`src/rtl/sap_control_sequencer_pkg.sv`:
```
// Purpose: shared opcodes, control-word layout and T-state encoding for the SAP sequencer.
// Latency: n/a (constants and types only).
// Backpressure: n/a.
package sap_ctrl_pkg;

  // Opcodes (IR upper nibble)
  localparam logic [3:0] OP_NOP = 4'b0000;
  localparam logic [3:0] OP_LDA = 4'b0001;
  localparam logic [3:0] OP_ADD = 4'b0010;
  localparam logic [3:0] OP_SUB = 4'b0011;
  localparam logic [3:0] OP_STA = 4'b0100;
  localparam logic [3:0] OP_LDI = 4'b0101;
  localparam logic [3:0] OP_JMP = 4'b0110;
  localparam logic [3:0] OP_JC  = 4'b0111;
  localparam logic [3:0] OP_JZ  = 4'b1000;
  localparam logic [3:0] OP_OUT = 4'b1110;
  localparam logic [3:0] OP_HLT = 4'b1111;

  // Control-word bit indices
  localparam int unsigned CW_HLT     = 0;
  localparam int unsigned CW_MI      = 1;
  localparam int unsigned CW_RI      = 2;
  localparam int unsigned CW_RO      = 3;
  localparam int unsigned CW_II      = 4;
  localparam int unsigned CW_IO      = 5;
  localparam int unsigned CW_AI      = 6;
  localparam int unsigned CW_AO      = 7;
  localparam int unsigned CW_BI      = 8;
  localparam int unsigned CW_ALU_EN  = 9;
  localparam int unsigned CW_ALU_SUB = 10;
  localparam int unsigned CW_OI      = 11;
  localparam int unsigned CW_CE      = 12;
  localparam int unsigned CW_CO      = 13;
  localparam int unsigned CW_J       = 14;
  localparam int unsigned CW_FI      = 15;
  localparam int unsigned CW_W       = 16;

  typedef logic [CW_W-1:0] cw_t;

  // Idle word: alu_en is an active-low output gate, so "inactive" means 1.
  localparam cw_t CW_IDLE = cw_t'(1) << CW_ALU_EN;

  // T-states
  typedef enum logic [2:0] {
    T0 = 3'd0,
    T1 = 3'd1,
    T2 = 3'd2,
    T3 = 3'd3,
    T4 = 3'd4
  } tstate_e;

  function automatic cw_t cw_bit(input int unsigned idx);
    return cw_t'(1) << idx;
  endfunction

endpackage

```
`src/rtl/sap_control_sequencer_if.sv`:
```
// Purpose: bundle between the sequencer and the IR/ALU/register datapath.
// Latency: n/a (wires only).
// Backpressure: none; control lines are level signals sampled every clock.
//  master: sequencer side (drives control lines, flags, step; reads opcode and ALU status)
//  slave : datapath side (drives opcode and ALU status; reads control lines)
interface sap_control_sequencer_if #(
  parameter int OPCODE_W = 4
);
  logic [OPCODE_W-1:0] opcode;
  logic                alu_carry;
  logic                alu_zero;

  logic hlt;
  logic mi, ri, ro;
  logic ii, io;
  logic ai, ao, bi;
  logic alu_en, alu_sub;
  logic oi, ce, co, j;
  logic fi;
  logic flag_c, flag_z;
  logic [2:0] step;

  modport master (
    input  opcode, alu_carry, alu_zero,
    output hlt, mi, ri, ro, ii, io, ai, ao, bi, alu_en, alu_sub,
           oi, ce, co, j, fi, flag_c, flag_z, step
  );

  modport slave (
    output opcode, alu_carry, alu_zero,
    input  hlt, mi, ri, ro, ii, io, ai, ao, bi, alu_en, alu_sub,
           oi, ce, co, j, fi, flag_c, flag_z, step
  );

endinterface

```
`src/rtl/sap_control_sequencer_rom.sv`:
```
// Purpose: combinational microcode: (opcode, T-state, flags) -> control word + last-step marker.
// Latency: 0 cycles (pure decode).
// Backpressure: none.
//  Ports: opcode, step, flag_c, flag_z in; cw (control word), last_step out.
module sap_microcode_rom
  import sap_ctrl_pkg::*;
#(
  parameter int OPCODE_W  = 4,
  parameter int STEPS     = 5,
  parameter bit EARLY_END = 1'b1
) (
  input  logic [OPCODE_W-1:0] opcode,
  input  tstate_e             step,
  input  logic                flag_c,
  input  logic                flag_z,
  output cw_t                 cw,
  output logic                last_step
);

  logic [3:0] op;
  tstate_e    last_t;

  assign op = 4'(opcode);

  always_comb begin
    cw = CW_IDLE;
    case (step)
      T0: cw = CW_IDLE | cw_bit(CW_CO) | cw_bit(CW_MI);
      T1: cw = CW_IDLE | cw_bit(CW_RO) | cw_bit(CW_II) | cw_bit(CW_CE);
      T2: begin
        case (op)
          OP_LDA, OP_ADD, OP_SUB, OP_STA:
            cw = CW_IDLE | cw_bit(CW_IO) | cw_bit(CW_MI);
          OP_LDI: cw = CW_IDLE | cw_bit(CW_IO) | cw_bit(CW_AI);
          OP_JMP: cw = CW_IDLE | cw_bit(CW_IO) | cw_bit(CW_J);
          OP_JC: begin
            if (flag_c) cw = CW_IDLE | cw_bit(CW_IO) | cw_bit(CW_J);
          end
          OP_JZ: begin
            if (flag_z) cw = CW_IDLE | cw_bit(CW_IO) | cw_bit(CW_J);
          end
          OP_OUT: cw = CW_IDLE | cw_bit(CW_AO) | cw_bit(CW_OI);
          OP_HLT: cw = CW_IDLE | cw_bit(CW_HLT);
          default: ;
        endcase
      end
      T3: begin
        case (op)
          OP_LDA:         cw = CW_IDLE | cw_bit(CW_RO) | cw_bit(CW_AI);
          OP_ADD, OP_SUB: cw = CW_IDLE | cw_bit(CW_RO) | cw_bit(CW_BI);
          OP_STA:         cw = CW_IDLE | cw_bit(CW_AO) | cw_bit(CW_RI);
          default: ;
        endcase
      end
      T4: begin
        // alu_sub rides in the same word as alu_en=0 so the subtract is
        // stable for the whole cycle the ALU drives the bus.
        case (op)
          OP_ADD: cw = (CW_IDLE & ~cw_bit(CW_ALU_EN)) | cw_bit(CW_AI) | cw_bit(CW_FI);
          OP_SUB: cw = (CW_IDLE & ~cw_bit(CW_ALU_EN)) | cw_bit(CW_AI) | cw_bit(CW_FI)
                       | cw_bit(CW_ALU_SUB);
          default: ;
        endcase
      end
      default: ;
    endcase
  end

  // Last step of the instruction. Conditional jumps always end at T2,
  // whether taken or not; NOP and undefined opcodes run the full count.
  always_comb begin
    last_t = tstate_e'(3'(STEPS - 1));
    if (EARLY_END) begin
      case (op)
        OP_LDA, OP_STA: last_t = T3;
        OP_ADD, OP_SUB: last_t = T4;
        OP_LDI, OP_JMP, OP_JC, OP_JZ, OP_OUT, OP_HLT: last_t = T2;
        default: ;
      endcase
    end
  end

  assign last_step = (step == last_t);

endmodule

```
`src/rtl/sap_control_sequencer.sv`:
```
// Purpose: SAP controller-sequencer; T-state counter, halt latch and carry/zero flags around the microcode ROM.
// Latency: control lines are combinational from registered state; flags update on the edge ending an fi cycle.
// Backpressure: none; advances every clock until halted, only rst leaves halt.
//  Ports: clk, rst (async, active-high); bus (master modport) carries opcode/ALU status in,
//  all control lines, flag_c/flag_z and debug step out.
module sap_control_sequencer
  import sap_ctrl_pkg::*;
#(
  parameter int OPCODE_W  = 4,
  parameter int STEPS     = 5,
  parameter bit EARLY_END = 1'b1
) (
  input logic                    clk,
  input logic                    rst,
  sap_control_sequencer_if.master bus
);

  tstate_e step_q, step_d;
  logic    halted_q, halted_d;
  logic    flag_c_q, flag_c_d;
  logic    flag_z_q, flag_z_d;
  cw_t     rom_cw;
  logic    rom_last;
  cw_t     cw_out;

  sap_microcode_rom #(
    .OPCODE_W  (OPCODE_W),
    .STEPS     (STEPS),
    .EARLY_END (EARLY_END)
  ) u_rom (
    .opcode    (bus.opcode),
    .step      (step_q),
    .flag_c    (flag_c_q),
    .flag_z    (flag_z_q),
    .cw        (rom_cw),
    .last_step (rom_last)
  );

  always_ff @(posedge clk or posedge rst) begin
    if (rst) begin
      step_q   <= T0;
      halted_q <= 1'b0;
      flag_c_q <= 1'b0;
      flag_z_q <= 1'b0;
    end else begin
      step_q   <= step_d;
      halted_q <= halted_d;
      flag_c_q <= flag_c_d;
      flag_z_q <= flag_z_d;
    end
  end

  // Next state. HLT's T2 edge latches halt and leaves step parked at T2.
  always_comb begin
    step_d   = step_q;
    halted_d = halted_q;
    flag_c_d = flag_c_q;
    flag_z_d = flag_z_q;
    if (!halted_q) begin
      if (rom_cw[CW_HLT]) begin
        halted_d = 1'b1;
      end else if (rom_last) begin
        step_d = T0;
      end else begin
        step_d = tstate_e'(step_q + 3'd1);
      end
      if (rom_cw[CW_FI]) begin
        flag_c_d = bus.alu_carry;
        flag_z_d = bus.alu_zero;
      end
    end
  end

  // Reset must idle the lines immediately: step=0 would otherwise decode
  // as a T0 fetch while rst is still held.
  always_comb begin
    cw_out = rom_cw;
    if (rst) begin
      cw_out = CW_IDLE;
    end else if (halted_q) begin
      cw_out = CW_IDLE | cw_bit(CW_HLT);
    end
  end

  assign bus.hlt     = cw_out[CW_HLT];
  assign bus.mi      = cw_out[CW_MI];
  assign bus.ri      = cw_out[CW_RI];
  assign bus.ro      = cw_out[CW_RO];
  assign bus.ii      = cw_out[CW_II];
  assign bus.io      = cw_out[CW_IO];
  assign bus.ai      = cw_out[CW_AI];
  assign bus.ao      = cw_out[CW_AO];
  assign bus.bi      = cw_out[CW_BI];
  assign bus.alu_en  = cw_out[CW_ALU_EN];
  assign bus.alu_sub = cw_out[CW_ALU_SUB];
  assign bus.oi      = cw_out[CW_OI];
  assign bus.ce      = cw_out[CW_CE];
  assign bus.co      = cw_out[CW_CO];
  assign bus.j       = cw_out[CW_J];
  assign bus.fi      = cw_out[CW_FI];
  assign bus.flag_c  = flag_c_q;
  assign bus.flag_z  = flag_z_q;
  assign bus.step    = step_q;

endmodule
```
`src/flat_wrapper.sv`:
```
// flat-port wrapper written by rule: the top's interface ports become plain ports
module sap_control_sequencer_flat import sap_ctrl_pkg::*;
#(
  parameter int OPCODE_W  = 4,
  parameter int STEPS     = 5,
  parameter bit EARLY_END = 1'b1
)
  (clk, rst, bus_opcode, bus_alu_carry, bus_alu_zero, bus_hlt, bus_mi, bus_ri, bus_ro, bus_ii, bus_io, bus_ai, bus_ao, bus_bi, bus_alu_en, bus_alu_sub, bus_oi, bus_ce, bus_co, bus_j, bus_fi, bus_flag_c, bus_flag_z, bus_step);
  sap_control_sequencer_if #(.OPCODE_W(OPCODE_W)) bus_i ();
  input logic clk;
  input logic rst;
  input wire logic [$bits(bus_i.opcode)-1:0] bus_opcode;
  input wire logic [$bits(bus_i.alu_carry)-1:0] bus_alu_carry;
  input wire logic [$bits(bus_i.alu_zero)-1:0] bus_alu_zero;
  output wire logic [$bits(bus_i.hlt)-1:0] bus_hlt;
  output wire logic [$bits(bus_i.mi)-1:0] bus_mi;
  output wire logic [$bits(bus_i.ri)-1:0] bus_ri;
  output wire logic [$bits(bus_i.ro)-1:0] bus_ro;
  output wire logic [$bits(bus_i.ii)-1:0] bus_ii;
  output wire logic [$bits(bus_i.io)-1:0] bus_io;
  output wire logic [$bits(bus_i.ai)-1:0] bus_ai;
  output wire logic [$bits(bus_i.ao)-1:0] bus_ao;
  output wire logic [$bits(bus_i.bi)-1:0] bus_bi;
  output wire logic [$bits(bus_i.alu_en)-1:0] bus_alu_en;
  output wire logic [$bits(bus_i.alu_sub)-1:0] bus_alu_sub;
  output wire logic [$bits(bus_i.oi)-1:0] bus_oi;
  output wire logic [$bits(bus_i.ce)-1:0] bus_ce;
  output wire logic [$bits(bus_i.co)-1:0] bus_co;
  output wire logic [$bits(bus_i.j)-1:0] bus_j;
  output wire logic [$bits(bus_i.fi)-1:0] bus_fi;
  output wire logic [$bits(bus_i.flag_c)-1:0] bus_flag_c;
  output wire logic [$bits(bus_i.flag_z)-1:0] bus_flag_z;
  output wire logic [$bits(bus_i.step)-1:0] bus_step;
  assign bus_i.opcode = bus_opcode;
  assign bus_i.alu_carry = bus_alu_carry;
  assign bus_i.alu_zero = bus_alu_zero;
  assign bus_hlt = bus_i.hlt;
  assign bus_mi = bus_i.mi;
  assign bus_ri = bus_i.ri;
  assign bus_ro = bus_i.ro;
  assign bus_ii = bus_i.ii;
  assign bus_io = bus_i.io;
  assign bus_ai = bus_i.ai;
  assign bus_ao = bus_i.ao;
  assign bus_bi = bus_i.bi;
  assign bus_alu_en = bus_i.alu_en;
  assign bus_alu_sub = bus_i.alu_sub;
  assign bus_oi = bus_i.oi;
  assign bus_ce = bus_i.ce;
  assign bus_co = bus_i.co;
  assign bus_j = bus_i.j;
  assign bus_fi = bus_i.fi;
  assign bus_flag_c = bus_i.flag_c;
  assign bus_flag_z = bus_i.flag_z;
  assign bus_step = bus_i.step;
  sap_control_sequencer #(.OPCODE_W(OPCODE_W), .STEPS(STEPS), .EARLY_END(EARLY_END)) u_core (.clk(clk), .rst(rst), .bus(bus_i));
endmodule
```
`config.mk`:
```
export PLATFORM = ihp-sg13g2
export DESIGN_NAME = sap_control_sequencer_flat
export DESIGN_NICKNAME = d
export VERILOG_FILES = /design/src/rtl/sap_control_sequencer_pkg.sv /design/src/rtl/sap_control_sequencer_if.sv /design/src/rtl/sap_control_sequencer_rom.sv /design/src/rtl/sap_control_sequencer.sv /design/src/flat_wrapper.sv
export SDC_FILE = /design/constraint.sdc
export NUM_CORES = 1
export LEC_CHECK = 0
export ABC_AREA = 1
export BUFFER_PORTS_ARGS = -buffer_cell sg13g2_buf_2
export CORE_AREA = 17 17 80 83
export DETAILED_ROUTE_END_ITERATION = 12
export DIE_AREA = 0 0 97 100
export SLEW_MARGIN = 40
export SYNTH_ARGS = -nofsm -noshare
export SYNTH_HDL_FRONTEND = slang
export SYNTH_HIERARCHICAL = 1
export SYNTH_SLANG_ARGS = --single-unit
```
`constraint.sdc`:
```
create_clock -name clk -period 2.1 [get_ports clk]
set_input_delay 0.105 -clock clk [delete_from_list [all_inputs] [get_ports clk]]
set_output_delay 0.105 -clock clk [all_outputs]
set_load 0.01 [all_outputs]
```
`ihp-sg13g2_excerpts/config.mk`:
```
# Some lines of ihp-sg13g2/config.mk
# The design's config.mk overrides what is set with ?=.
export DONT_USE_CELLS += \
sg13g2_lgcp_1 \
sg13g2_sighold \
sg13g2_slgcp_1 \
sg13g2_dfrbp_2
export IO_PLACER_V ?= Metal2
export IO_PLACER_H ?= Metal3
export CORE_MARGIN ?= 17.5
export PLACE_DENSITY ?= 0.65
export MIN_ROUTING_LAYER    ?= Metal2
export MAX_ROUTING_LAYER    ?= Metal5
```
`ihp-sg13g2_excerpts/tech.lef`:
```
# Some lines of ihp-sg13g2/lef/sg13g2_tech.lef
LAYER Metal2
  TYPE ROUTING ;
  DIRECTION VERTICAL ;
  PITCH 0.48 ;
  WIDTH 0.20 ;
END Metal2
LAYER Metal3
  TYPE ROUTING ;
  DIRECTION HORIZONTAL ;
  PITCH 0.42 ;
  WIDTH 0.20 ;
END Metal3
LAYER Metal4
  TYPE ROUTING ;
  DIRECTION VERTICAL ;
  PITCH 0.48 ;
  WIDTH 0.20 ;
END Metal4
LAYER Metal5
  TYPE ROUTING ;
  DIRECTION HORIZONTAL ;
  PITCH 0.42 ;
  WIDTH 0.20 ;
END Metal5
# Some lines of ihp-sg13g2/lef/sg13g2_stdcell.lef
SITE CoreSite
  CLASS CORE ;
  SIZE 0.48 BY 3.78 ;
END CoreSite
```
`ihp-sg13g2_excerpts/setRC.tcl`:
```
# Some lines of ihp-sg13g2/setRC.tcl
# Resistance in kohm and capacitance in pF, per um of wire. Final timing uses extracted values instead.
set_layer_rc -layer Metal2 -resistance 2.53519E-03 -capacitance 1.69121E-04
set_layer_rc -layer Metal3 -resistance 1.54329E-03 -capacitance 1.82832E-04
set_layer_rc -layer Metal4 -resistance 6.31424E-04 -capacitance 1.66454E-04
set_layer_rc -layer Metal5 -resistance 6.84051E-04 -capacitance 8.57431E-05
set_wire_rc -signal -resistance 2.07259E-03 -capacitance 1.73072E-04
set_wire_rc -clock -resistance 2.48603E-03 -capacitance 1.44812E-04
```
`ihp-sg13g2_excerpts/cells.lib`:
```
/* Excerpt of the cell library that the flow read, with its values unchanged. Cells: for some kinds
   of gate, the type with the most instances after synthesis (run 1). It also covers part of the
   worst setup path after synthesis (run 1). Some of that path's arcs have their delay table, with
   only the index points near the path's slews and loads. The other tables are samples, cut to their
   first index points. Everything else is left out. */
/* ihp-sg13g2/lib/sg13g2_stdcell_typ_1p20V_25C.lib */
library (sg13g2_stdcell_typ_1p20V_25C) {
  delay_model : table_lookup;
  capacitive_load_unit (1,pf);
  leakage_power_unit : "1pW";
  time_unit : "1ns";
  voltage_unit : "1V";
  input_threshold_pct_fall : 50;
  input_threshold_pct_rise : 50;
  nom_temperature : 25;
  nom_voltage : 1.2;
  output_threshold_pct_fall : 50;
  output_threshold_pct_rise : 50;
  slew_lower_threshold_pct_fall : 20;
  slew_lower_threshold_pct_rise : 20;
  slew_upper_threshold_pct_fall : 80;
  slew_upper_threshold_pct_rise : 80;
  operating_conditions (sg13g2_stdcell_typ_1p20V_25C) {
    process : 1;
    temperature : 25;
    voltage : 1.2;
  }
  power_lut_template (POWER_7x7ds1) {
    variable_1 : input_transition_time;
    variable_2 : total_output_net_capacitance;
  }
  lu_table_template (TIMING_DELAY_7x7ds1) {
    variable_1 : input_net_transition;
    variable_2 : total_output_net_capacitance;
  }
  power_lut_template (passive_POWER_7x1ds1) {
    variable_1 : input_transition_time;
  }
  cell (sg13g2_dfrbpq_1) {
    area : 48.9888;
    cell_leakage_power : 510.516;
    pin (Q) {
      direction : "output";
      function : "IQ";
      timing () {
        related_pin : "CLK";
        timing_sense : non_unate;
        timing_type : rising_edge;
        cell_fall (TIMING_DELAY_7x7ds1) {
          index_1 ("0.0186, 0.0966");
          index_2 ("0.0234, 0.039");
          values ( \
            "0.209118, 0.243731", \
            "0.246853, 0.281603" \
          );
        }
      }
    }
    pin (CLK) {
      direction : "input";
      capacitance : 0.00276968;
      internal_power () {
        rise_power (passive_POWER_7x1ds1) {
          index_1 ("0.0186, 0.0966, 0.174");
          values ( \
            "0.0110468, 0.0106605, 0.0106869" \
          );
        }
      }
    }
    pin (D) {
      direction : "input";
      capacitance : 0.00141962;
    }
    pin (RESET_B) {
      direction : "input";
      capacitance : 0.00508666;
    }
    ff (IQ,IQN) {
      clear : "RESET_B'";
      clocked_on : "CLK";
      next_state : "D";
    }
  }
  cell (sg13g2_inv_1) {
    area : 5.4432;
    cell_leakage_power : 63.0032;
    pin (Y) {
      direction : "output";
      function : "!(A)";
    }
    pin (A) {
      direction : "input";
      capacitance : 0.00286745;
    }
  }
  cell (sg13g2_inv_4) {
    area : 10.8864;
    pin (Y) {
      direction : "output";
      function : "!(A)";
      timing () {
        related_pin : "A";
        timing_sense : negative_unate;
        timing_type : combinational;
        cell_rise (TIMING_DELAY_7x7ds1) {
          index_1 ("0.0966, 0.174, 0.3294");
          index_2 ("0.001, 0.0936, 0.156");
          values ( \
            "0.031066, 0.126824, 0.17191", \
            "0.0379709, 0.16034, 0.210845", \
            "0.0459545, 0.212193, 0.275806" \
          );
        }
      }
    }
    pin (A) {
      direction : "input";
      capacitance : 0.0112211;
    }
  }
  cell (sg13g2_nand2_1) {
    area : 7.2576;
    cell_leakage_power : 81.2456;
    pin (Y) {
      direction : "output";
      function : "!(A*B)";
      internal_power () {
        related_pin : "B";
        rise_power (POWER_7x7ds1) {
          index_1 ("0.0186, 0.0966, 0.174");
          index_2 ("0.001, 0.0234, 0.039");
          values ( \
            "0.00191815, 0.00206323, 0.00203896", \
            "0.00176814, 0.00192937, 0.00193448", \
            "0.00188254, 0.00186873, 0.00190522" \
          );
        }
      }
    }
    pin (A) {
      direction : "input";
      capacitance : 0.00288593;
    }
    pin (B) {
      direction : "input";
      capacitance : 0.00297812;
    }
  }
  cell (sg13g2_nand4_1) {
    area : 10.8864;
    pin (Y) {
      direction : "output";
      function : "!(A*B*C*D)";
      timing () {
        related_pin : "A";
        timing_sense : negative_unate;
        timing_type : combinational;
        cell_fall (TIMING_DELAY_7x7ds1) {
          index_1 ("0.0186, 0.0966");
          index_2 ("0.001, 0.0234, 0.039");
          values ( \
            "0.0571422, 0.23621, 0.358715", \
            "0.0832838, 0.269501, 0.392465" \
          );
        }
      }
    }
    pin (A) {
      direction : "input";
      capacitance : 0.00287103;
    }
    pin (B) {
      direction : "input";
      capacitance : 0.00301034;
    }
    pin (C) {
      direction : "input";
      capacitance : 0.00302907;
    }
    pin (D) {
      direction : "input";
      capacitance : 0.00299934;
    }
  }
  cell (sg13g2_nor2_2) {
    area : 10.8864;
    pin (Y) {
      direction : "output";
      function : "!(A+B)";
      timing () {
        related_pin : "B";
        timing_sense : negative_unate;
        timing_type : combinational;
        cell_fall (TIMING_DELAY_7x7ds1) {
          index_1 ("0.0186, 0.0966, 0.174");
          index_2 ("0.001, 0.0234");
          values ( \
            "0.0197571, 0.0476104", \
            "0.0386333, 0.0870498", \
            "0.0485818, 0.112864" \
          );
        }
      }
    }
    pin (A) {
      direction : "input";
      capacitance : 0.00580332;
    }
    pin (B) {
      direction : "input";
      capacitance : 0.00560432;
    }
  }
  cell (sg13g2_nor2b_1) {
    area : 9.072;
    cell_leakage_power : 130.258;
    pin (Y) {
      direction : "output";
      function : "!(A+!B_N)";
    }
    pin (A) {
      direction : "input";
      capacitance : 0.00292348;
    }
    pin (B_N) {
      direction : "input";
      capacitance : 0.00226593;
    }
  }
  cell (sg13g2_o21ai_1) {
    area : 9.072;
    cell_leakage_power : 126.64;
    pin (Y) {
      direction : "output";
      function : "!((A1+A2)*B1)";
    }
    pin (A1) {
      direction : "input";
      capacitance : 0.00337155;
    }
    pin (A2) {
      direction : "input";
      capacitance : 0.0033406;
    }
    pin (B1) {
      direction : "input";
      capacitance : 0.00320963;
    }
  }
}
```
The excerpt's cells in the synthesized netlist (run 1) --
Cells by type:
- nand2_1 | number 26, area of all instances 188.7 µm²
- nor2b_1 | number 15, area of all instances 136.1 µm²
- inv_1 | number 13, area of all instances 70.8 µm²
- dfrbpq_1 | number 6, area of all instances 293.9 µm²
- nor2_2 | number 6, area of all instances 65.3 µm²
- o21ai_1 | number 3, area of all instances 27.2 µm²
- inv_4 | number 1, area of all instances 10.9 µm²
- nand4_1 | number 1, area of all instances 10.9 µm²
- types not in the excerpt (11) | number 42, area of all instances 364.7 µm²
- all cells | number 113, area of all instances 1168.5 µm²

Worst setup path after synthesis (run 1), arc by arc --
No wires, ideal clock.
Start of the path: kind register -> register, clock arrival at the launching flip-flop 0.0000 ns
Arc by arc:
- dfrbpq_1 | arc CLK -> Q, edges rise -> fall, slew at the input 0.0000 ns, fanout 7, load capacitance 0.0359 pF, arc delay 0.2278 ns, arrival at the output 0.2278 ns
- inv_4 | arc A -> Y, edges fall -> rise, slew at the input 0.1159 ns, fanout 2, load capacitance 0.0083 pF, arc delay 0.0408 ns, arrival at the output 0.2687 ns
- nand2_2 | arc A -> Y, edges rise -> fall, slew at the input 0.0328 ns, fanout 3, load capacitance 0.0112 pF, arc delay 0.0548 ns, arrival at the output 0.3234 ns
- nor2_2 | arc B -> Y, edges fall -> rise, slew at the input 0.0555 ns, fanout 4, load capacitance 0.0120 pF, arc delay 0.0774 ns, arrival at the output 0.4009 ns
- nand4_1 | arc A -> Y, edges rise -> fall, slew at the input 0.0745 ns, fanout 3, load capacitance 0.0088 pF, arc delay 0.1404 ns, arrival at the output 0.5413 ns
- nor2_1 | arc B -> Y, edges fall -> rise, slew at the input 0.1381 ns, fanout 1, load capacitance 0.0058 pF, arc delay 0.0981 ns, arrival at the output 0.6393 ns
- nor2_2 | arc B -> Y, edges rise -> fall, slew at the input 0.0857 ns, fanout 5, load capacitance 0.0172 pF, arc delay 0.0689 ns, arrival at the output 0.7082 ns
- inv_2 | arc A -> Y, edges fall -> rise, slew at the input 0.0466 ns, fanout 2, load capacitance 0.0072 pF, arc delay 0.0338 ns, arrival at the output 0.7420 ns
- nor2_2 | arc B -> Y, edges rise -> fall, slew at the input 0.0273 ns, fanout 2, load capacitance 0.0057 pF, arc delay 0.0282 ns, arrival at the output 0.7701 ns
- nor2_1 | arc B -> Y, edges fall -> rise, slew at the input 0.0340 ns, fanout 1, load capacitance 0.0058 pF, arc delay 0.0690 ns, arrival at the output 0.8392 ns
- nor2b_2 | arc A -> Y, edges rise -> fall, slew at the input 0.0749 ns, fanout 1, load capacitance 0.0014 pF, arc delay 0.0346 ns, arrival at the output 0.8738 ns
End of the path: data arrival time 0.8738 ns, required time 1.9819 ns, path slack 1.1081 ns

==> impl_metrics.toml, run 1 <==
[status]
outcome = "finished, final reports clean"

[worst_setup_path]
cp.required_ns = 2.00
arrival_ns = 1.12
path_cells = "inv_1 -> nand2_1 -> or3_2 -> inv_1 -> nand2b_1 -> nor2_1 -> buf_2"
cpPeakStageDelay_ns = 0.24
crit_path_max_fanout = 8
worst-r2r-setup-slack_ns = 0.99
setup.worst_path.class = "register to primary output"
cpLargestDelayFamily = "simple AND/OR/NAND/NOR gates"
cp_num_buf_inv = 3
slowest_stage = "dfrbpq_1"
critPathMostFrequentCell = "inv_1"
endpoint_kind = "primary output"
crit_path_start_kind = "register"

[placed_design]
gp_congestion = 0.499
placedCellCount = 140
placed_area_um2 = 1410
dp_hpwl_um = 2150
io_buffers = 28

[sta]
period_share_pct = 58.5
rsz0062_at_grt = "no"
finalHoldViolCount = 0
max_freq_ghz = 0.814
drv_fanout = 0
slew_viol_final = 0
worst_pin_slew_ns = 0.174
setup-tns-final_ns = 0
setup-violations-final = 0
fin_crit_ns = 1.23
maxSlewHeadroom_pct = 93.1
skew_ns = 0.000724

[cts]
insertion_delay_ns = 0.14
ctsHoldBuffers = 0
numCtsBuffers = 3
cts-root-buf = "buf_2"
cts_tree = "built"
cts.clk_slew.worst_paths_ns = 0.04
h-tree-depth = 1
postCtsSetupBuffers = 0
cts_buffer_depth = 2
cts_resized = 0
clock_sinks = 6

[finish]
num-nets-final = 153
final_layout_size_suffix_gt1_share_pct = 32.9
insertedDiodeCount = 0
post-route-util_pct = 38.0
area_delta_synth_final_pct = 22.8
stdcell_area_um2 = 1440
stdcell_count = 143

[synthesis]
syn_area_per_cell_um2 = 10.3
syn_inst = 113
syn_nets = 121
ys_seq_area_share_pct = 25.2
synth-warning-count = 5
ys_seq_elements = 6
syn-cell-area_um2 = 1170
ys_types = 19

[power_and_ir_drop]
static-leakage-power_uw = 0.146
powerDensity_nw_per_um2 = 429
ir_worst_vdd_mv = 3.71

[drt]
wl_per_cell_um = 17.3
wl_metal2_um = 1260
metal4_length_um = 8
drtAntennaViolNets = 0
first_pass_iters = 4
drt-initial-drc-count = 40
vias = 705
totalWireLength_um = 2470
wl_metal3_um = 1210
vias_per_cell = 4.93
drc = 0

[grt]
grt_pass1_vias = 753
globalRouteOverflowTotal = 0
grt_max_degree = 9
grt_pass1_wl_um = 4150
antenna_found_initial = 0
track_usage_pct = 3.90

[floorplan]
row_count = 16
die_y_um = 100
fp.dieArea_um2 = 9700
coreArea_um2 = 3770
taps = 0
dieWidth_um = 97
io_pins = 29
initial_core_util_pct = 31.0

[min_path]
holdCritPathClass = "primary input to register"

[flow_run]
max-cap-violations = 0
==> flip-flops by register name, indices dropped and copies added (netlist names) <==
signal	cells
u_core/bus.flag_z	1
u_core/bus.flag_c	1
u_core/bus.step	3
u_core/halted_q	1
==> synthesized netlist by cell type <==
library cell / count / area [um2]
o21ai_1: 3 / 27.2
nor2b_2: 1 / 12.7
buf_1: 1 / 7.26
nand2_1: 26 / 189
nand3_1: 9 / 81.6
buf_4: 1 / 14.5
nor2_1: 15 / 109
nor2b_1: 15 / 136
nand4_1: 1 / 10.9
nand2_2: 3 / 32.7
or3_2: 1 / 14.5
nor3_1: 1 / 9.07
inv_1: 13 / 70.8
inv_4: 1 / 10.9
dfrbpq_1: 6 / 294
nor2_2: 6 / 65.3
nand2b_1: 5 / 45.4
inv_2: 4 / 29.0
a21oi_1: 1 / 9.07
==> logic make-up after synthesis <==
kind of cell           after synthesis  share of synthesized area (%)
AND/OR/NAND/NOR                     83                           60.4
flip-flops                           6                           25.2
buffers and inverters               20                           11.3
AO/OA/AOI/OAI                        4                           3.11
==> stage by stage <==
step                      setup WS, ns  hold WS, ns  total power [uW]
after CTS                        0.853        0.130               624
after global routing             0.703        0.135               675
final                            0.871        0.132               615
after global placement           0.967        0.280               567
after floorplan                   1.11        0.216               480
after detailed placement         0.971        0.280               572
==> final timing paths <==
check	to	from	depth (start not counted)
worst max-delay path	bus_fi	u_core/bus.step[0]$_DFFE_PP0P_	7
worst min-delay path	u_core/bus.flag_z$_DFFE_PP0P_	bus_alu_zero	3
worst max register to register	u_core/bus.step[0]$_DFFE_PP0P_	u_core/bus.step[2]$_DFFE_PP0P_	10
worst min register to register	u_core/bus.flag_c$_DFFE_PP0P_	u_core/bus.flag_c$_DFFE_PP0P_	2
max in group asynchronous	u_core/bus.step[2]$_DFFE_PP0P_	rst	2
min in group asynchronous	u_core/halted_q$_DFF_PP0_	rst	2
==> area by class of cell <==
type	instances	area [um2]
clock buffer	3	27.2
fill	278	2340
inverter	18	111
multi-input combinational	87	742
sequential	6	294
timing repair buffer	29	261
==> worst min-delay path: stages <==
cell and delay, ns:
buf_2 0.06, inv_1 0.03, o21ai_1 0.05
==> report_power, final <==
part	switching [uW]	total (uW)	internal [uW]
sequential	43.5	273	229
clock	23.5	51.6	28.0
combinational	152	291	139
==> routing by layer <==
metal / track usage [%] / share of wire (%) / up-vias
Metal1: - / - / 404
Metal3: 6.46 / 49 / 4
Metal2: 9.59 / 51 / 297
Metal4: 0 / 0.32 / 0
Metal5: 0 / 0 / -
==> cells in the final DEF (no fill, tap or decap), types with 3 or more instances in the layout <==
cell      instances
nor2_1           15
nand2_2           3
inv_1            13
dfrbpq_1          6
inv_2             4
nor2b_1          15
nand3_1           9
nand2b_1          5
o21ai_1           3
nor2_2            6
buf_2            31
nand2_1          26
(Power assumes the default switching activity.)
==> inputs of run 2 (changes only) <==
==> constraint.sdc (replaced) <==
create_clock -name clk -period 1.1 [get_ports clk]
set_input_delay 0.055 -clock clk [delete_from_list [all_inputs] [get_ports clk]]
set_output_delay 0.055 -clock clk [all_outputs]
set_load 0.01 [all_outputs]
==> run 2 against run 1 <==
  * Sequential power increased by 88%
  * Global-route usage grew 0.22 points
  * Sequential share of layout area fell by 0.48 points
  * Design area up 4.3%
  * Worst setup slack got worse by 0.81 ns
  * Largest power group unchanged
==> impl_metrics.toml, run 2 (same netlist as run 1, synthesis figures left out) <==
[status]
outcome = "finished, final reports clean"

[cts]
numCtsBuffers = 3
cts_buffer_depth = 2
cts_tree = "built"
insertion_delay_ns = 0.14
ctsHoldBuffers = 0
cts.clk_slew.worst_paths_ns = 0.04
cts-root-buf = "buf_2"
h-tree-depth = 1
clock_sinks = 6

[placed_design]
io_buffers = 28
gp_congestion = 0.499
placedCellCount = 144
placed_area_um2 = 1440
dp_hpwl_um = 2240

[drt]
vias = 739
drtAntennaViolNets = 0
vias_per_cell = 4.93
totalWireLength_um = 2550
wl_per_cell_um = 17.0
drc = 0
drt-initial-drc-count = 59
first_pass_iters = 4

[finish]
largest_register_ff_count = 3
final_cell_mix = "buf_2, nand2_1, nor2_1"
register_area_um2 = 299
multi_input_area_um2 = 746
insertedDiodeCount = 0
final_layout_size_suffix_gt1_share_pct = 34.7
post-route-util_pct = 39.7
num-nets-final = 160
stdcell_count = 150
final_common_cell = "buf_2"
fillers = 271
area_delta_synth_final_pct = 28.1
stdcell_area_um2 = 1500

[sta]
period_share_pct = 94.5
fin_crit_ns = 1.04
max_freq_ghz = 0.962
finalHoldViolCount = 0
slew_viol_final = 0
drv_fanout = 0
worst_pin_slew_ns = 0.180
rsz0062_at_grt = "yes"
setup-violations-final = 0
maxSlewHeadroom_pct = 92.8
skew_ns = 0.00309

[worst_setup_path]
crit_path_max_fanout = 3
arrival_ns = 0.98
setup.worst_path.class = "register to primary output"
cpPeakStageDelay_ns = 0.19
cpLargestDelayFamily = "simple AND/OR/NAND/NOR gates"
worst-r2r-setup-slack_ns = 0.11
endpoint_kind = "primary output"
crit_path_start_kind = "register"
slowest_stage = "dfrbpq_2"
path_cells = "inv_4 -> nand2_2 -> nor2_2 -> nand4_1 -> buf_1 -> o21ai_1 -> nor2b_2 -> buf_2"
cp_num_buf_inv = 3
cp.required_ns = 1.04

[floorplan]
initial_core_util_pct = 31.0
io_pins = 29
taps = 0
die_y_um = 100
coreArea_um2 = 3770
row_count = 16
fp.dieArea_um2 = 9700
dieWidth_um = 97

[power_and_ir_drop]
comb_power_share_pct = 50.4
ir_worst_vdd_mv = 8.72
netSwitchingFraction_pct = 35.5
powerDensity_nw_per_um2 = 823
intPower_uw = 794
static-leakage-power_uw = 0.145
p_seq_share_pct = 41.7
p_switching_uw = 438
clockPowerShare_pct = 7.9

[grt]
grt_pass1_vias = 784
grt_max_degree = 9
track_usage_pct = 4.12
globalRouteOverflowTotal = 0
antenna_found_initial = 0
grt_pass1_wl_um = 4380

[min_path]
holdCritPathClass = "primary input to register"

[flow_run]
max-cap-violations = 0
-- run 2: cell types whose count changed in the layout (fill, tap and decap cells not counted), sizes merged --
cell and delta:
buf +7
-- run 2: final timing paths --
path | startpoint | end | depth (start not counted)
setup / recovery | u_core/bus.step[2]$_DFFE_PP0P_ | bus_ao | 8
hold / removal | bus_alu_zero | u_core/bus.flag_z$_DFFE_PP0P_ | 3
setup reg to reg | u_core/bus.step[0]$_DFFE_PP0P_ | u_core/bus.flag_c$_DFFE_PP0P_ | 7
hold reg to reg | u_core/bus.flag_z$_DFFE_PP0P_ | u_core/bus.flag_z$_DFFE_PP0P_ | 2
max in group asynchronous | rst | u_core/halted_q$_DFF_PP0_ | 2
min in group asynchronous | rst | u_core/bus.step[0]$_DFFE_PP0P_ | 2
-- run 2: worst min-delay path: cells and delay by family --
kind,cells,cell delay (ns)
buffers and inverters,2,0.09
AO/OA/AOI/OAI,1,0.05
-- run 2: power by group through the flow --
stage	clock, uW	combinational, uW	sequential [uW]
2_1_floorplan	0	391	526
3_3_place_gp	0	603	504
3_5_place_dp	0	613	506
4_1_cts	99.1	614	508
5_1_grt	108	716	526
6_report	97.3	621	514
-- run 2: what timing repair did --
| action | 4_1_cts | 5_1_grt |
|---|---|---|
| pin swaps | 0 | 0 |
| setup buffers | 1 | 2 |
| gates resized for setup | 1 | 4 |
| endpoints found under the setup margin | 3 | 12 |
-- run 2: final cells by class --
cell class / instances / share of cell area [%]
multi-input combinational: 87 / 49.8
timing repair buffer: 36 / 20.8
sequential: 6 / 20.0
inverter: 18 / 7.52
clock buffer: 3 / 1.82
-- run 2: metal layers --
layer	vias to the layer above	track usage [%]	wire [um]
Metal1	418	-	-
Metal2	319	10.3	1320
Metal3	2	6.68	1220
Metal4	0	0	10
Metal5	-	0	0
-- run 2: per-stage QoR --
stage / setup TNS, ns / hold slack (ns) / total power, uW / setup slack, ns
detailed placement: 0 / 0.237 / 1120 / 0.0707
CTS: 0 / 0.0888 / 1220 / 0.0389
global route: -0.112 / 0.0899 / 1350 / -0.0342
finish: 0 / 0.0895 / 1230 / 0.0610
floorplan: 0 / 0.148 / 916 / 0.108
global placement: 0 / 0.228 / 1110 / 0.0932
==> inputs of run 3 (changes only) <==
--- a/config.mk
+++ b/config.mk
@@ -8,6 +8,7 @@
 export ABC_AREA = 1
 export BUFFER_PORTS_ARGS = -buffer_cell sg13g2_buf_2
 export CORE_AREA = 17 17 80 83
+export CTS_BUF_LIST = sg13g2_buf_8
 export DETAILED_ROUTE_END_ITERATION = 12
 export DIE_AREA = 0 0 97 100
 export SLEW_MARGIN = 40
==> run 3 against run 2 <==
  * Sequential power shrank 1%
  * Critical path depth is the same
  * Non-clock buffer count shrank 2
  * Sequential share of layout area shrank 0.57 points
  * Clock skew shrank 0.0028 ns
  * Critical endpoint unchanged
  * Utilization grew 0.67 points
==> impl_metrics.toml, run 3 (same netlist as run 1, synthesis figures left out) <==
[worst_setup_path]
path_cells = "inv_4 -> nand2_2 -> nor2_2 -> nand4_1 -> buf_1 -> o21ai_1 -> nor2b_2 -> buf_2"
cpPeakStageDelay_ns = 0.19
cpLargestDelayFamily = "simple AND/OR/NAND/NOR gates"
crit_path_max_fanout = 3
setup.worst_path.class = "register to primary output"
arrival_ns = 0.97
cp_num_buf_inv = 3
slowest_stage = "dfrbpq_1"
cp.required_ns = 1.04
crit_path_start_kind = "register"
endpoint_kind = "primary output"

[drt]
totalWireLength_um = 2530
first_pass_iters = 4
drtAntennaViolNets = 0
vias = 730
wl_per_cell_um = 17.1
vias_per_cell = 4.93
drc = 0
drt-initial-drc-count = 51

[min_path]
holdCritPathClass = "primary input to register"

[cts]
clock_sinks = 6
insertion_delay_ns = 0.12
cts.clk_slew.worst_paths_ns = 0.02
numCtsBuffers = 3
h-tree-depth = 1
ctsHoldBuffers = 0
cts_tree = "built"
cts-root-buf = "buf_8"
cts_buffer_depth = 2

[grt]
antenna_found_initial = 0
grt_max_degree = 9
track_usage_pct = 4.10
grt_pass1_wl_um = 4360
globalRouteOverflowTotal = 0
grt_pass1_vias = 782

[sta]
fin_crit_ns = 1.02
rsz0062_at_grt = "yes"
setup-violations-final = 0
drv_fanout = 0
period_share_pct = 93.1
maxSlewHeadroom_pct = 92.8
slew_viol_final = 0
finalHoldViolCount = 0
max_freq_ghz = 0.977
skew_ns = 0.000275
setup-tns-final_ns = 0
worst_pin_slew_ns = 0.180

[floorplan]
io_pins = 29
row_count = 16
die_y_um = 100
taps = 0
initial_core_util_pct = 31.0
fp.dieArea_um2 = 9700
dieWidth_um = 97
coreArea_um2 = 3770

[placed_design]
placed_area_um2 = 1440
gp_congestion = 0.499
io_buffers = 28
dp_hpwl_um = 2240

[flow_run]
max-cap-violations = 0

[finish]
final_layout_size_suffix_gt1_share_pct = 33.8
largest_register_ff_count = 3
stdcell_area_um2 = 1520
num-nets-final = 158
area_delta_synth_final_pct = 30.3
insertedDiodeCount = 0
final_cell_mix = "buf_2, nand2_1, nor2_1"
final_common_cell = "buf_2"

[power_and_ir_drop]
ir_worst_vdd_mv = 12.7
powerDensity_nw_per_um2 = 902
static-leakage-power_uw = 0.145

[status]
outcome = "finished, final reports clean"
-- run 3: per-layer routing --
layer	vias to the layer above	global-route usage, %	routed length (um)
Metal1	416	-	-
Metal4	0	0	13
Metal3	4	6.65	1210
Metal2	310	10.3	1300
Metal5	-	0	0
-- run 3: worst paths after layout --
path | startpoint | endpoint | slack (ns) | depth (start not counted)
max | u_core/bus.step[2]$_DFFE_PP0P_ | bus_ao | 0.08 | 8
min | bus_alu_zero | u_core/bus.flag_z$_DFFE_PP0P_ | 0.11 | 3
max reg2reg | u_core/bus.step[0]$_DFFE_PP0P_ | u_core/bus.flag_c$_DFFE_PP0P_ | 0.13 | 7
min reg2reg | u_core/bus.flag_z$_DFFE_PP0P_ | u_core/bus.flag_z$_DFFE_PP0P_ | 0.31 | 2
max in group asynchronous | rst | u_core/halted_q$_DFF_PP0_ | 0.78 | 2
min in group asynchronous | rst | u_core/bus.step[0]$_DFFE_PP0P_ | 0.30 | 2
-- run 3: layout make-up --
type	instances	area [um2]
repair buffers	34	298
flip-flops and latches	6	296
fillers	269	2250
inverters	18	112
clock buffers	3	70.8
multi-input cells	87	746
-- run 3: worst register-to-register path: stages, from the launching register on --
cell      delay, ns
dfrbpq_2       0.22
inv_2          0.06
nand2_1        0.07
or3_2          0.21
inv_1          0.04
nand2b_1       0.07
buf_1          0.10
o21ai_1        0.09
-- run 3: report_power, final --
part           switching [uW]  total [uW]  internal (uW)
Sequential               66.3         509            442
Clock                    59.0         259            199
Combinational             323         606            283
-- run 3: what timing repair did --
item                                   4_1_cts  5_1_grt
endpoints found under the hold margin        0        0
resized for setup                            0        3
setup buffers                                1        0
setup endpoints to repair                    1       12
-- run 3: stage by stage --
stage | instances | setup slack (ns) | util (%) | hold WS, ns | power [uW]
3_5_place_dp | 144 | 0.0707 | 38.1 | 0.237 | 1120
2_1_floorplan | 113 | 0.108 | - | 0.148 | 916
3_3_place_gp | 144 | 0.0932 | 38.1 | 0.228 | 1110
5_1_grt | 148 | -0.0230 | 40.3 | 0.121 | 1490
6_report | 148 | 0.0760 | 40.3 | 0.112 | 1370
4_1_cts | 148 | 0.0273 | 40.1 | 0.112 | 1380
